`src/rtl/regfile_mp.sv`:
```
// regfile_mp: parametrised multi-read-port integer register file with a
// per-register busy scoreboard for read-after-write hazard detection.
//
// Register 0 is hardwired to zero. Addresses at or above NREGS read as zero
// and are never written. With BYPASS=1 a valid same-cycle write is forwarded
// to every matching read port, and that port's busy flag reads as clear.
//
// Ports:
//   clk       in   rising-edge clock
//   reset     in   asynchronous reset, active-low
//   rd_addr   in   NRD*AW    read addresses, port i at [i*AW +: AW]
//   rd_data   out  NRD*XLEN  read data, port i at [i*XLEN +: XLEN]
//   rd_busy   out  NRD       busy flag of each read address
//   wr_en     in   write enable
//   wr_addr   in   AW        write address
//   wr_data   in   XLEN      write data
//   sb_set    in   mark sb_addr as pending (instruction issue)
//   sb_addr   in   AW        destination register for sb_set
//   busy_vec  out  NREGS     registered scoreboard state
module regfile_mp #(
    parameter int XLEN   = 32,
    parameter int NREGS  = 32,
    parameter int NRD    = 2,
    parameter int BYPASS = 1,
    localparam int AW    = $clog2(NREGS)
) (
    input  logic                 clk,
    input  logic                 reset,
    input  logic [NRD*AW-1:0]    rd_addr,
    output logic [NRD*XLEN-1:0]  rd_data,
    output logic [NRD-1:0]       rd_busy,
    input  logic                 wr_en,
    input  logic [AW-1:0]        wr_addr,
    input  logic [XLEN-1:0]      wr_data,
    input  logic                 sb_set,
    input  logic [AW-1:0]        sb_addr,
    output logic [NREGS-1:0]     busy_vec
);

    // Storage spans the full address space so any AW-bit address indexes
    // safely; entries 0 and >= NREGS are never written and stay zero.
    localparam int DEPTH = 1 << AW;
    localparam logic [AW:0] LIMIT = (AW+1)'(NREGS);

    // Nonzero and within the architectural register count.
    function automatic logic addr_ok(input logic [AW-1:0] a);
        return (a != '0) && ({1'b0, a} < LIMIT);
    endfunction

    logic [XLEN-1:0]  mem [DEPTH];
    logic [NREGS-1:0] busy;
    logic [DEPTH-1:0] busy_pad;
    logic             wr_ok;
    logic             sb_ok;
    logic [AW-1:0]    ra  [NRD];
    logic             hit [NRD];

    assign wr_ok    = wr_en && addr_ok(wr_addr);
    assign sb_ok    = sb_set && addr_ok(sb_addr);
    assign busy_pad = DEPTH'(busy);
    assign busy_vec = busy;

    always_ff @(posedge clk or negedge reset) begin
        if (!reset) begin
            for (int i = 0; i < DEPTH; i++) begin
                mem[i] <= '0;
            end
        end else if (wr_ok) begin
            mem[wr_addr] <= wr_data;
        end
    end

    // A set to the register being retired wins: the newly issued producer
    // supersedes the one writing back.
    always_ff @(posedge clk or negedge reset) begin
        if (!reset) begin
            busy <= '0;
        end else begin
            busy[0] <= 1'b0;
            for (int r = 1; r < NREGS; r++) begin
                if (sb_ok && (sb_addr == AW'(r))) begin
                    busy[r] <= 1'b1;
                end else if (wr_ok && (wr_addr == AW'(r))) begin
                    busy[r] <= 1'b0;
                end
            end
        end
    end

    // Reads are gated by reset so a forwarded write cannot leak out while
    // the file is held in reset.
    always_comb begin
        rd_data = '0;
        rd_busy = '0;
        for (int p = 0; p < NRD; p++) begin
            ra[p]  = rd_addr[p*AW +: AW];
            hit[p] = (BYPASS != 0) && wr_ok && (wr_addr == ra[p]);
            if (reset && addr_ok(ra[p])) begin
                if (hit[p]) begin
                    rd_data[p*XLEN +: XLEN] = wr_data;
                    rd_busy[p]              = 1'b0;
                end else begin
                    rd_data[p*XLEN +: XLEN] = mem[ra[p]];
                    rd_busy[p]              = busy_pad[ra[p]];
                end
            end
        end
    end

endmodule

```
`config.mk`:
```
export PLATFORM = asap7
export DESIGN_NAME = regfile_mp
export DESIGN_NICKNAME = d
export VERILOG_FILES = /design/src/rtl/regfile_mp.sv
export SDC_FILE = /design/constraint.sdc
export NUM_CORES = 2
export LEC_CHECK = 0
export BUFFER_PORTS_ARGS = -buffer_cell BUFx2_ASAP7_75t_R
export CELL_PAD_IN_SITES_DETAIL_PLACEMENT = 0
export CELL_PAD_IN_SITES_GLOBAL_PLACEMENT = 1
export CORE_UTILIZATION = 51
export CORNER = WC
export DETAILED_ROUTE_END_ITERATION = 6
export PLACE_DENSITY_LB_ADDON = 0.1
export SYNTH_ARGS = -nofsm -noshare
export SYNTH_HDL_FRONTEND = slang
export SYNTH_SLANG_ARGS = --single-unit
```
`constraint.sdc`:
```
# times in ps, capacitances in fF
create_clock -name clk -period 590 [get_ports clk]
set_input_delay 88.5 -clock clk [delete_from_list [all_inputs] [get_ports clk]]
set_output_delay 88.5 -clock clk [all_outputs]
set_load 3 [all_outputs]
```
`asap7_excerpts/config.mk`:
```
# From asap7/config.mk (excerpt)
# A value set with ?= is a default, which the design's own settings replace.
export DONT_USE_CELLS          = *x1p*_ASAP7* *xp*_ASAP7*
export DONT_USE_CELLS          += SDF* ICG*
export PLACE_DENSITY ?= 0.60
export MIN_ROUTING_LAYER       ?= M2
export MIN_CLK_ROUTING_LAYER   ?= M4
export MAX_ROUTING_LAYER       ?= M7
```
`asap7_excerpts/tech.lef`:
```
# From asap7/lef/asap7_tech_1x_201209.lef (excerpt)
LAYER M1
  TYPE ROUTING ;
  DIRECTION VERTICAL ;
  PITCH 0.036 ;
  WIDTH 0.018 ;
END M1
LAYER M2
  TYPE ROUTING ;
  DIRECTION HORIZONTAL ;
  WIDTH 0.018 ;
  PITCH 0.045 0.036 ;
END M2
LAYER M3
  TYPE ROUTING ;
  DIRECTION VERTICAL ;
  PITCH 0.036 ;
  WIDTH 0.018 ;
END M3
LAYER M4
  TYPE ROUTING ;
  DIRECTION HORIZONTAL ;
  PITCH 0.048 ;
  WIDTH 0.024 ;
END M4
LAYER M5
  TYPE ROUTING ;
  DIRECTION VERTICAL ;
  PITCH 0.048 ;
  WIDTH 0.024 ;
END M5
LAYER M6
  TYPE ROUTING ;
  DIRECTION HORIZONTAL ;
  PITCH 0.064 ;
  WIDTH 0.032 ;
END M6
LAYER M7
  TYPE ROUTING ;
  DIRECTION VERTICAL ;
  PITCH 0.064 ;
  WIDTH 0.032 ;
  TYPE ROUTING ;
  DIRECTION VERTICAL ;
END M7
# From asap7/lef/asap7sc7p5t_28_R_1x_220121a.lef (excerpt)
SITE asap7sc7p5t
  CLASS CORE ;
  SIZE 0.054 BY 0.270 ;
END asap7sc7p5t
```
`asap7_excerpts/setRC.tcl`:
```
# From asap7/setRC.tcl (excerpt)
# kohm/um and fF/um, for estimates until the routed wires are extracted.
set_layer_rc -layer M2 -resistance 4.62311E-02 -capacitance 1.84542E-01
set_layer_rc -layer M3 -resistance 3.63251E-02 -capacitance 1.53955E-01
set_layer_rc -layer M4 -resistance 2.03083E-02 -capacitance 1.89434E-01
set_layer_rc -layer M5 -resistance 1.93005E-02 -capacitance 1.71593E-01
set_layer_rc -layer M6 -resistance 1.18619E-02 -capacitance 1.76146E-01
set_layer_rc -layer M7 -resistance 1.25311E-02 -capacitance 1.47030E-01
set_wire_rc -signal -resistance 3.23151E-02 -capacitance 1.73323E-01
set_wire_rc -clock -resistance 5.13971E-02 -capacitance 1.44549E-01
```
`asap7_excerpts/cells.lib`:
```
/* Parts of the Liberty data used for synthesis and timing (excerpt, values as in the source). It
   holds, for a selection of cell families, the type with the most instances after synthesis. Some
   cells of the worst setup path after synthesis are included. Delay tables are given for some arcs
   of that path. Of an arc's conditions, only those that set its delay on the path are kept. Units
   and nominal conditions, the same in each file, are given once. Everything else is left out. */
/* asap7/lib/NLDM/asap7sc7p5t_AO_RVT_SS_nldm_211120.lib.gz */
library (asap7sc7p5t_AO_RVT_SS_nldm_211120) {
  delay_model : table_lookup;
  capacitive_load_unit (1,ff);
  leakage_power_unit : "1pW";
  time_unit : "1ps";
  voltage_unit : "1V";
  nom_temperature : 100;
  nom_voltage : 0.63;
  operating_conditions (PVT_0P63V_100C) {
    process : 1;
    temperature : 100;
    voltage : 0.63;
  }
  lu_table_template (delay_template_7x7_x1) {
    variable_1 : input_net_transition;
    variable_2 : total_output_net_capacitance;
  }
  cell (AO21x1_ASAP7_75t_R) {
    area : 0.08748;
    leakage_power () {
      value : 1595.57;
    }
    pin (Y) {
      direction : output;
      function : "(A1 * A2) + (B)";
      max_capacitance : 46.08;
    }
    pin (A1) {
      direction : input;
      capacitance : 0.514506;
    }
    pin (A2) {
      direction : input;
      capacitance : 0.528252;
    }
    pin (B) {
      direction : input;
      capacitance : 0.529141;
    }
  }
  cell (AO32x1_ASAP7_75t_R) {
    area : 0.11664;
    pin (Y) {
      direction : output;
      function : "(A1 * A2 * A3) + (B1 * B2)";
      max_capacitance : 46.08;
      timing () {
        related_pin : "A2";
        timing_sense : positive_unate;
        timing_type : combinational;
        when : "(A1 * A3 * B1 * !B2)";
        cell_fall (delay_template_7x7_x1) {
          index_1 ("5, 10, 20, 40, 80, 160, 320");
          index_2 ("0.72, 1.44, 2.88, 5.76, 11.52, 23.04, 46.08");
          values ( \
            "41.8006, 47.0483, 55.658, 70.8119, 99.2564, 155.191, 266.732", \
            "43.2386, 48.4851, 57.1221, 72.2628, 100.717, 156.662, 268.142", \
            "45.7238, 50.9727, 59.6455, 74.7935, 103.249, 159.201, 270.685", \
            "50.6026, 55.8392, 64.5135, 79.6802, 108.129, 164.089, 275.574", \
            "59.4623, 64.8919, 73.6724, 88.9261, 117.401, 173.128, 284.937", \
            "72.3703, 78.1328, 87.3687, 102.96, 131.582, 187.598, 299.077", \
            "90.577, 96.8854, 106.79, 123.065, 152.171, 208.424, 320.248" \
          );
        }
      }
    }
    pin (A1) {
      direction : input;
      capacitance : 0.466978;
    }
    pin (A2) {
      direction : input;
      capacitance : 0.382854;
    }
    pin (A3) {
      direction : input;
      capacitance : 0.431154;
    }
    pin (B1) {
      direction : input;
      capacitance : 0.415392;
    }
    pin (B2) {
      direction : input;
      capacitance : 0.373094;
    }
  }
}
/* asap7/lib/NLDM/asap7sc7p5t_SEQ_RVT_SS_nldm_220123.lib */
library (asap7sc7p5t_SEQ_RVT_SS_nldm_220123) {
  cell (DFFASRHQNx1_ASAP7_75t_R) {
    area : 0.37908;
    leakage_power () {
      value : 4004.39;
    }
    pin (QN) {
      direction : output;
      function : "IQN";
      max_capacitance : 46.08;
    }
    pin (CLK) {
      direction : input;
      capacitance : 0.433982;
    }
    pin (D) {
      direction : input;
      capacitance : 0.527811;
    }
    pin (RESETN) {
      direction : input;
      capacitance : 0.704025;
    }
    pin (SETN) {
      direction : input;
      capacitance : 1.02641;
    }
    ff (IQN,IQNN) {
      clear : "!SETN";
      clocked_on : "CLK";
      next_state : "!D";
      preset : "!RESETN";
    }
  }
}
/* asap7/lib/NLDM/asap7sc7p5t_SIMPLE_RVT_SS_nldm_211120.lib.gz */
library (asap7sc7p5t_SIMPLE_RVT_SS_nldm_211120) {
  lu_table_template (delay_template_7x7_x1) {
    variable_1 : input_net_transition;
    variable_2 : total_output_net_capacitance;
  }
  cell (NAND2x1_ASAP7_75t_R) {
    area : 0.08748;
    leakage_power () {
      value : 1019.9;
    }
    pin (Y) {
      direction : output;
      function : "(!A) + (!B)";
      max_capacitance : 46.08;
    }
    pin (A) {
      direction : input;
      capacitance : 0.924899;
    }
    pin (B) {
      direction : input;
      capacitance : 0.924444;
    }
  }
  cell (NOR2x1_ASAP7_75t_R) {
    area : 0.08748;
    leakage_power () {
      value : 1352.53;
    }
    pin (Y) {
      direction : output;
      function : "(!A * !B)";
      max_capacitance : 46.08;
    }
    pin (A) {
      direction : input;
      capacitance : 0.940205;
    }
    pin (B) {
      direction : input;
      capacitance : 0.955654;
    }
  }
  cell (OR3x1_ASAP7_75t_R) {
    area : 0.08748;
    pin (Y) {
      direction : output;
      function : "(A) + (B) + (C)";
      max_capacitance : 46.08;
      timing () {
        related_pin : "C";
        timing_sense : positive_unate;
        timing_type : combinational;
        cell_fall (delay_template_7x7_x1) {
          index_1 ("5, 10, 20, 40, 80, 160, 320");
          index_2 ("0.72, 1.44, 2.88, 5.76, 11.52, 23.04, 46.08");
          values ( \
            "43.1336, 48.6578, 57.6897, 73.1781, 101.795, 157.706, 269.092", \
            "44.2832, 49.8127, 58.8612, 74.3498, 102.966, 158.86, 270.26", \
            "46.2898, 51.8108, 60.8392, 76.32, 104.954, 160.882, 272.265", \
            "49.9615, 55.4759, 64.4735, 79.9924, 108.598, 164.506, 275.89", \
            "55.8616, 61.5917, 70.8082, 86.4769, 115.17, 171.063, 282.463", \
            "63.9555, 70.0792, 79.7669, 95.8531, 124.937, 181.136, 292.48", \
            "75.9836, 82.5547, 92.858, 109.67, 139.301, 195.703, 307.468" \
          );
        }
      }
    }
    pin (A) {
      direction : input;
      capacitance : 0.549179;
    }
    pin (B) {
      direction : input;
      capacitance : 0.510903;
    }
    pin (C) {
      direction : input;
      capacitance : 0.511424;
    }
  }
}
```
# == Use of the excerpt's cells after synthesis ==
# synth_cells_by_type
cell_type,count,total_area_um2
AO21x1,1388,121.422
DFFASRHQNx1,1023,387.799
NOR2x1,933,81.619
NAND2x1,726,63.510
OR3x1,219,19.158
AO32x1,75,8.748
other types (36),2939,265.225
all cells,7303,947.481

# == Cell delays on the worst setup path before layout ==
# No wires, ideal clock.
# synth_path_start
path_kind,input to output
input_arrival_ps,88.5
# synth_path_arcs
cell_type,arc,edge_in_out,input_transition_ps,fanout,output_load_fF,arc_delay_ps
BUFx6f,A to Y,fall to fall,0.0,7,7.20,26.4
BUFx6f,A to Y,fall to fall,19.4,10,6.35,32.6
BUFx3,A to Y,fall to fall,18.0,10,6.58,39.8
OA211x2,A2 to Y,fall to fall,29.1,1,0.51,51.1
OR3x1,C to Y,fall to fall,19.7,1,0.36,43.5
OA211x2,B to Y,fall to fall,15.4,1,0.51,52.1
OR3x1,B to Y,fall to fall,19.7,1,0.38,43.0
AO32x1,A2 to Y,fall to fall,15.6,1,0.51,43.1
BUFx2,A to Y,fall to fall,16.6,1,3.00,36.7
# synth_capture
t_arrival_ps,456.7
required_time_ps,501.5
path_slack_ps,44.8

==> results.md <==
- Layout fillers: between 10k and 15k
- Critical path's slowest cell: DFFASRHQNx1
- Maximum clock insertion buffer count: 3
- All-Layer GR Usage: about a fifth
- Mapped Cells: 7303
- Worst setup startpoint: mem[216]$_DFFE_PN0P_
- Antenna cells: 0
- Wire length on M3: 16.41 mm
- Cells after DPL: between 8k and 9k
- Pwr/cell area: 5308 nW/um^2
- Number of CTS-inserted buffers: 61
- Max Clk Rate: around 1500 MHz
- Hold_sp: wr_data[15]
- Pin count of the biggest net entering global routing: between 80 and 90
- Worst-path cell chain: NAND2x1 > OA211x2 > OR3x1 > OA211x2 > OR3x1 > AO32x1 > BUFx3
- Static leakage: about 11000 nW
- Initial Utilization: 51.28%
- DRT Pass-1 Iters: 6
- WP data required: 501 ps
- Placed wire-length estimate: between 20 and 25 mm
- WL final: ~34 mm
- H-tree lvl count: 2
- GR M4 Demand/Resource: 7.708%
- Count of cell types in the netlist: 42
- Multi-input logic area: 479.9 sq um
- Failing checks: setup timing
- Worst hold path type: input port to flip-flop
- Residual DRC: 0
- Synthesis Warnings: 1
- Final Hold Viols: 0
- Final Setup Violations: 66
- Area Overhead vs Synth: 16.19%
- Post-route setup slack: -75.40 ps
- IO buf count: approximately 150
- Grt M3 use: between 30 and 40%
- RSZ-0062 raised after global routing: yes
- Fin crit share: 112.8%
- Switching share of power: between 30% and 40%
- CP Capture Type: primary output
- Run status: complete, but fails checks
- CTS root buf: BUFx16f
- Worst Clk Skew: 0 ps
- Area taken by flip-flops and latches: 387.8 sq um
- Core area: around 1800 sq um
- Die area: 2034 sq um
- CP arrival: roughly 580 ps
- Final Max Slew Viols: 0
- Final #Nets: 8866
- Worst IR Drop VDD: about 0.0043 V
- GR M2 Demand/Resource: 45.38%
- Vias/cell: just under 9
- Gr ovfl total: 0
- Yosys reg bits: about 1.0k
- Sw Pwr: 1.844 mW
- Antenna-violating nets left: 0
- Pre-CTS setup slack: -85.83 ps
- Routed WL per cell: between 3 and 4 um
- CTS tree: built
- Critical Path Max Stage Delay: 99 ps
- Clk Latency, worst-skew pair: between 100 and 150 ps
- Comb pwr share: 33.2%
- Power Total: between 5 and 6 mW
- Clk sinks: 1023
- GRT busiest layer: M2
- Min Clock Period, post-route: roughly 670 ps
- Routed wl M4: ~6.4 mm
- Iter 0 DRT Violations: about 2.7k
- Global-route wire length before repair: 46.72 mm
- Async set-reset flop share out of synthesis: 100.0%
- M2 wire length: ~11 mm
- Die H: about 45 um
- Max FO, Critical Path: 3
- Core Rows: between 150 and 200
- Share of cells above drive strength 1: 29.37%
- Measured slew at the worst slew-check pin: approximately 270 ps
- Prevailing post-synth register cell: DFFASRHQNx1
- Die width: 45.10 um
- Synthesized area: between 900 and 1000 sq um
- Max-Cap Viols: 0
- Sequential area share after synthesis: between 40% and 50%
- Slew Limit Headroom: about 16%
- Vias in the first global route: approximately 67k
- Clk pwr share: approximately 27%
- Non-filler instance count after layout: slightly above 9k
- RePlAce Congestion: 0.6351
- IO Pins: 154
- Setup crit start kind: flip-flop
- Crit Path Class: flip-flop to primary output
- Reg power frac: 39.8%
- Internal Power: 3.988 mW
- Post-Syn Area per Cell: 0.1297 sq um
- Reg clk slew, reported paths: around 23 ps
- Total number of vias: between 80k and 90k
- Setup tns final: -2875 ps
- Reg2reg start: mem[156]$_DFFE_PN0P_
## repair_timing
action | CTS | global route
setup buffers | 245 | 86
cloned | 7 | 10
pin swaps | 268 | 139
setup endpoints to repair | 66 | 66
hold buffers | 7 | 0
gates resized for setup | 254 | 121
hold endpoints to repair | 31 | 0
## worst max-delay path: cells and delay by family (launching register included)
family / cells / cell delay [ps]
flip-flops: 1 / 99
AND/OR/NAND/NOR: 3 / 117
buffers and inverters: 1 / 45
AO/OA/AOI/OAI: 3 / 175
## routing by layer
| metal | up-vias | share of wire [%] |
|---|---|---|
| M7 | - | 0.13 |
| M6 | 12 | 0.12 |
| M5 | 21 | 2.3 |
| M4 | 611 | 19 |
| M3 | 8409 | 48 |
| M2 | 46250 | 31 |
| M1 | 26810 | - |
## synth_stat cells, types with 24 or more instances
cell | count | area, sq um
AOI22x1 | 39 | 5.686
OR4x1 | 60 | 6.124
NOR2x1 | 933 | 81.62
NAND2x1 | 726 | 63.51
INVx1 | 499 | 21.83
OA21x2 | 116 | 11.84
AND2x2 | 416 | 36.39
AO221x1 | 63 | 9.185
OA211x2 | 614 | 71.62
AOI221x1 | 29 | 5.919
AO32x1 | 75 | 8.748
AND3x1 | 96 | 8.398
AO21x1 | 1388 | 121.4
BUFx3 | 98 | 8.573
OR2x2 | 57 | 4.986
AOI21x1 | 25 | 2.916
OR3x1 | 219 | 19.16
BUFx2 | 647 | 47.17
AO33x2 | 24 | 3.499
DFFASRHQNx1 | 1023 | 387.8
AND4x1 | 26 | 2.654
## registers in the layout, indices dropped and copies added (netlist names)
signal,cells
busy_vec,31
mem,992
## placed cells by master (no fill, tap or decap), drive strengths merged
cell,count
AND5,4
AO32,75
NOR2,933
OA222,13
OAI22,19
AOI221,29
NAND2,726
OA33,5
AOI211,2
AO211,1
OAI21,20
DFFASRHQN,1023
AO221,63
XNOR2,10
AOI21,25
BUF,1277
AND3,96
AOI22,39
AO21,1388
AND2,417
OA21,116
AND4,26
TIELO,1
AO22,13
OA211,614
AO33,24
NAND3,4
AO222,6
OR2,57
OR4,60
INV,525
TIEHI,1023
OA22,1
OR3,219
OR5,5
## layout make-up
cell class | instances | area share (%)
Timing Repair Buffer | 1186 | 10.93
Tap cell | 398 | 1.054
Clock inverter | 21 | 0.1563
Sequential cell | 1023 | 35.23
Timing Repair inverter | 2 | 0.01589
Inverter | 502 | 2.061
Clock buffer | 91 | 2.895
Multi-Input combinational cell | 5010 | 43.59
Tie cell | 1024 | 4.069
## through the flow
| step | utilization, % | hold slack, ps | cell area [sq um] |
|---|---|---|---|
| CTS | 58.89 | 0.6646 | 1088 |
| finish | 59.58 | 19.70 | 1101 |
| global placement | 55.51 | 83.97 | 1026 |
| detailed placement | 55.51 | 84.97 | 1026 |
| global route | 59.58 | 7.423 | 1101 |
| floorplan | - | 60.25 | 992.2 |
## kinds of logic (layout without fill, tap and decap cells)
logic type	after synthesis	count (layout)	synth area share (%)
DFF	1023	1023	40.93
AOI/OAI and AO/OA	2453	2453	26.64
and+or+nand+nor	2547	2547	23.71
xor gates and xnor gates	10	10	0.1693
other	2	1024	0.009233
buffers and inverters	1268	1802	8.537
## final timing paths
path	to	slack, ps	cells after the start
min in group asynchronous	mem[937]$_DFFE_PN0P_	23	3
max reg2reg	mem[156]$_DFFE_PN0P_	310	5
max	rd_data[24]	-75	7
min	mem[111]$_DFFE_PN0P_	20	2
max in group asynchronous	mem[276]$_DFFE_PN0P_	153	5
min reg2reg	busy_vec[30]$_DFFE_PN0P_	85	1
## power groups by stage
| stage | Combinational [mW] | Sequential [mW] | Clock, mW |
|---|---|---|---|
| after global placement | 1.68 | 2.37 | 0 |
| after global routing | 2.01 | 2.34 | 1.63 |
| final | 1.94 | 2.32 | 1.58 |
| after floorplan | 1.42 | 2.32 | 0 |
| after CTS | 1.86 | 2.32 | 1.57 |
| after detailed placement | 1.70 | 2.37 | 0 |
Note: power is estimated with default switching activity, not from simulation.
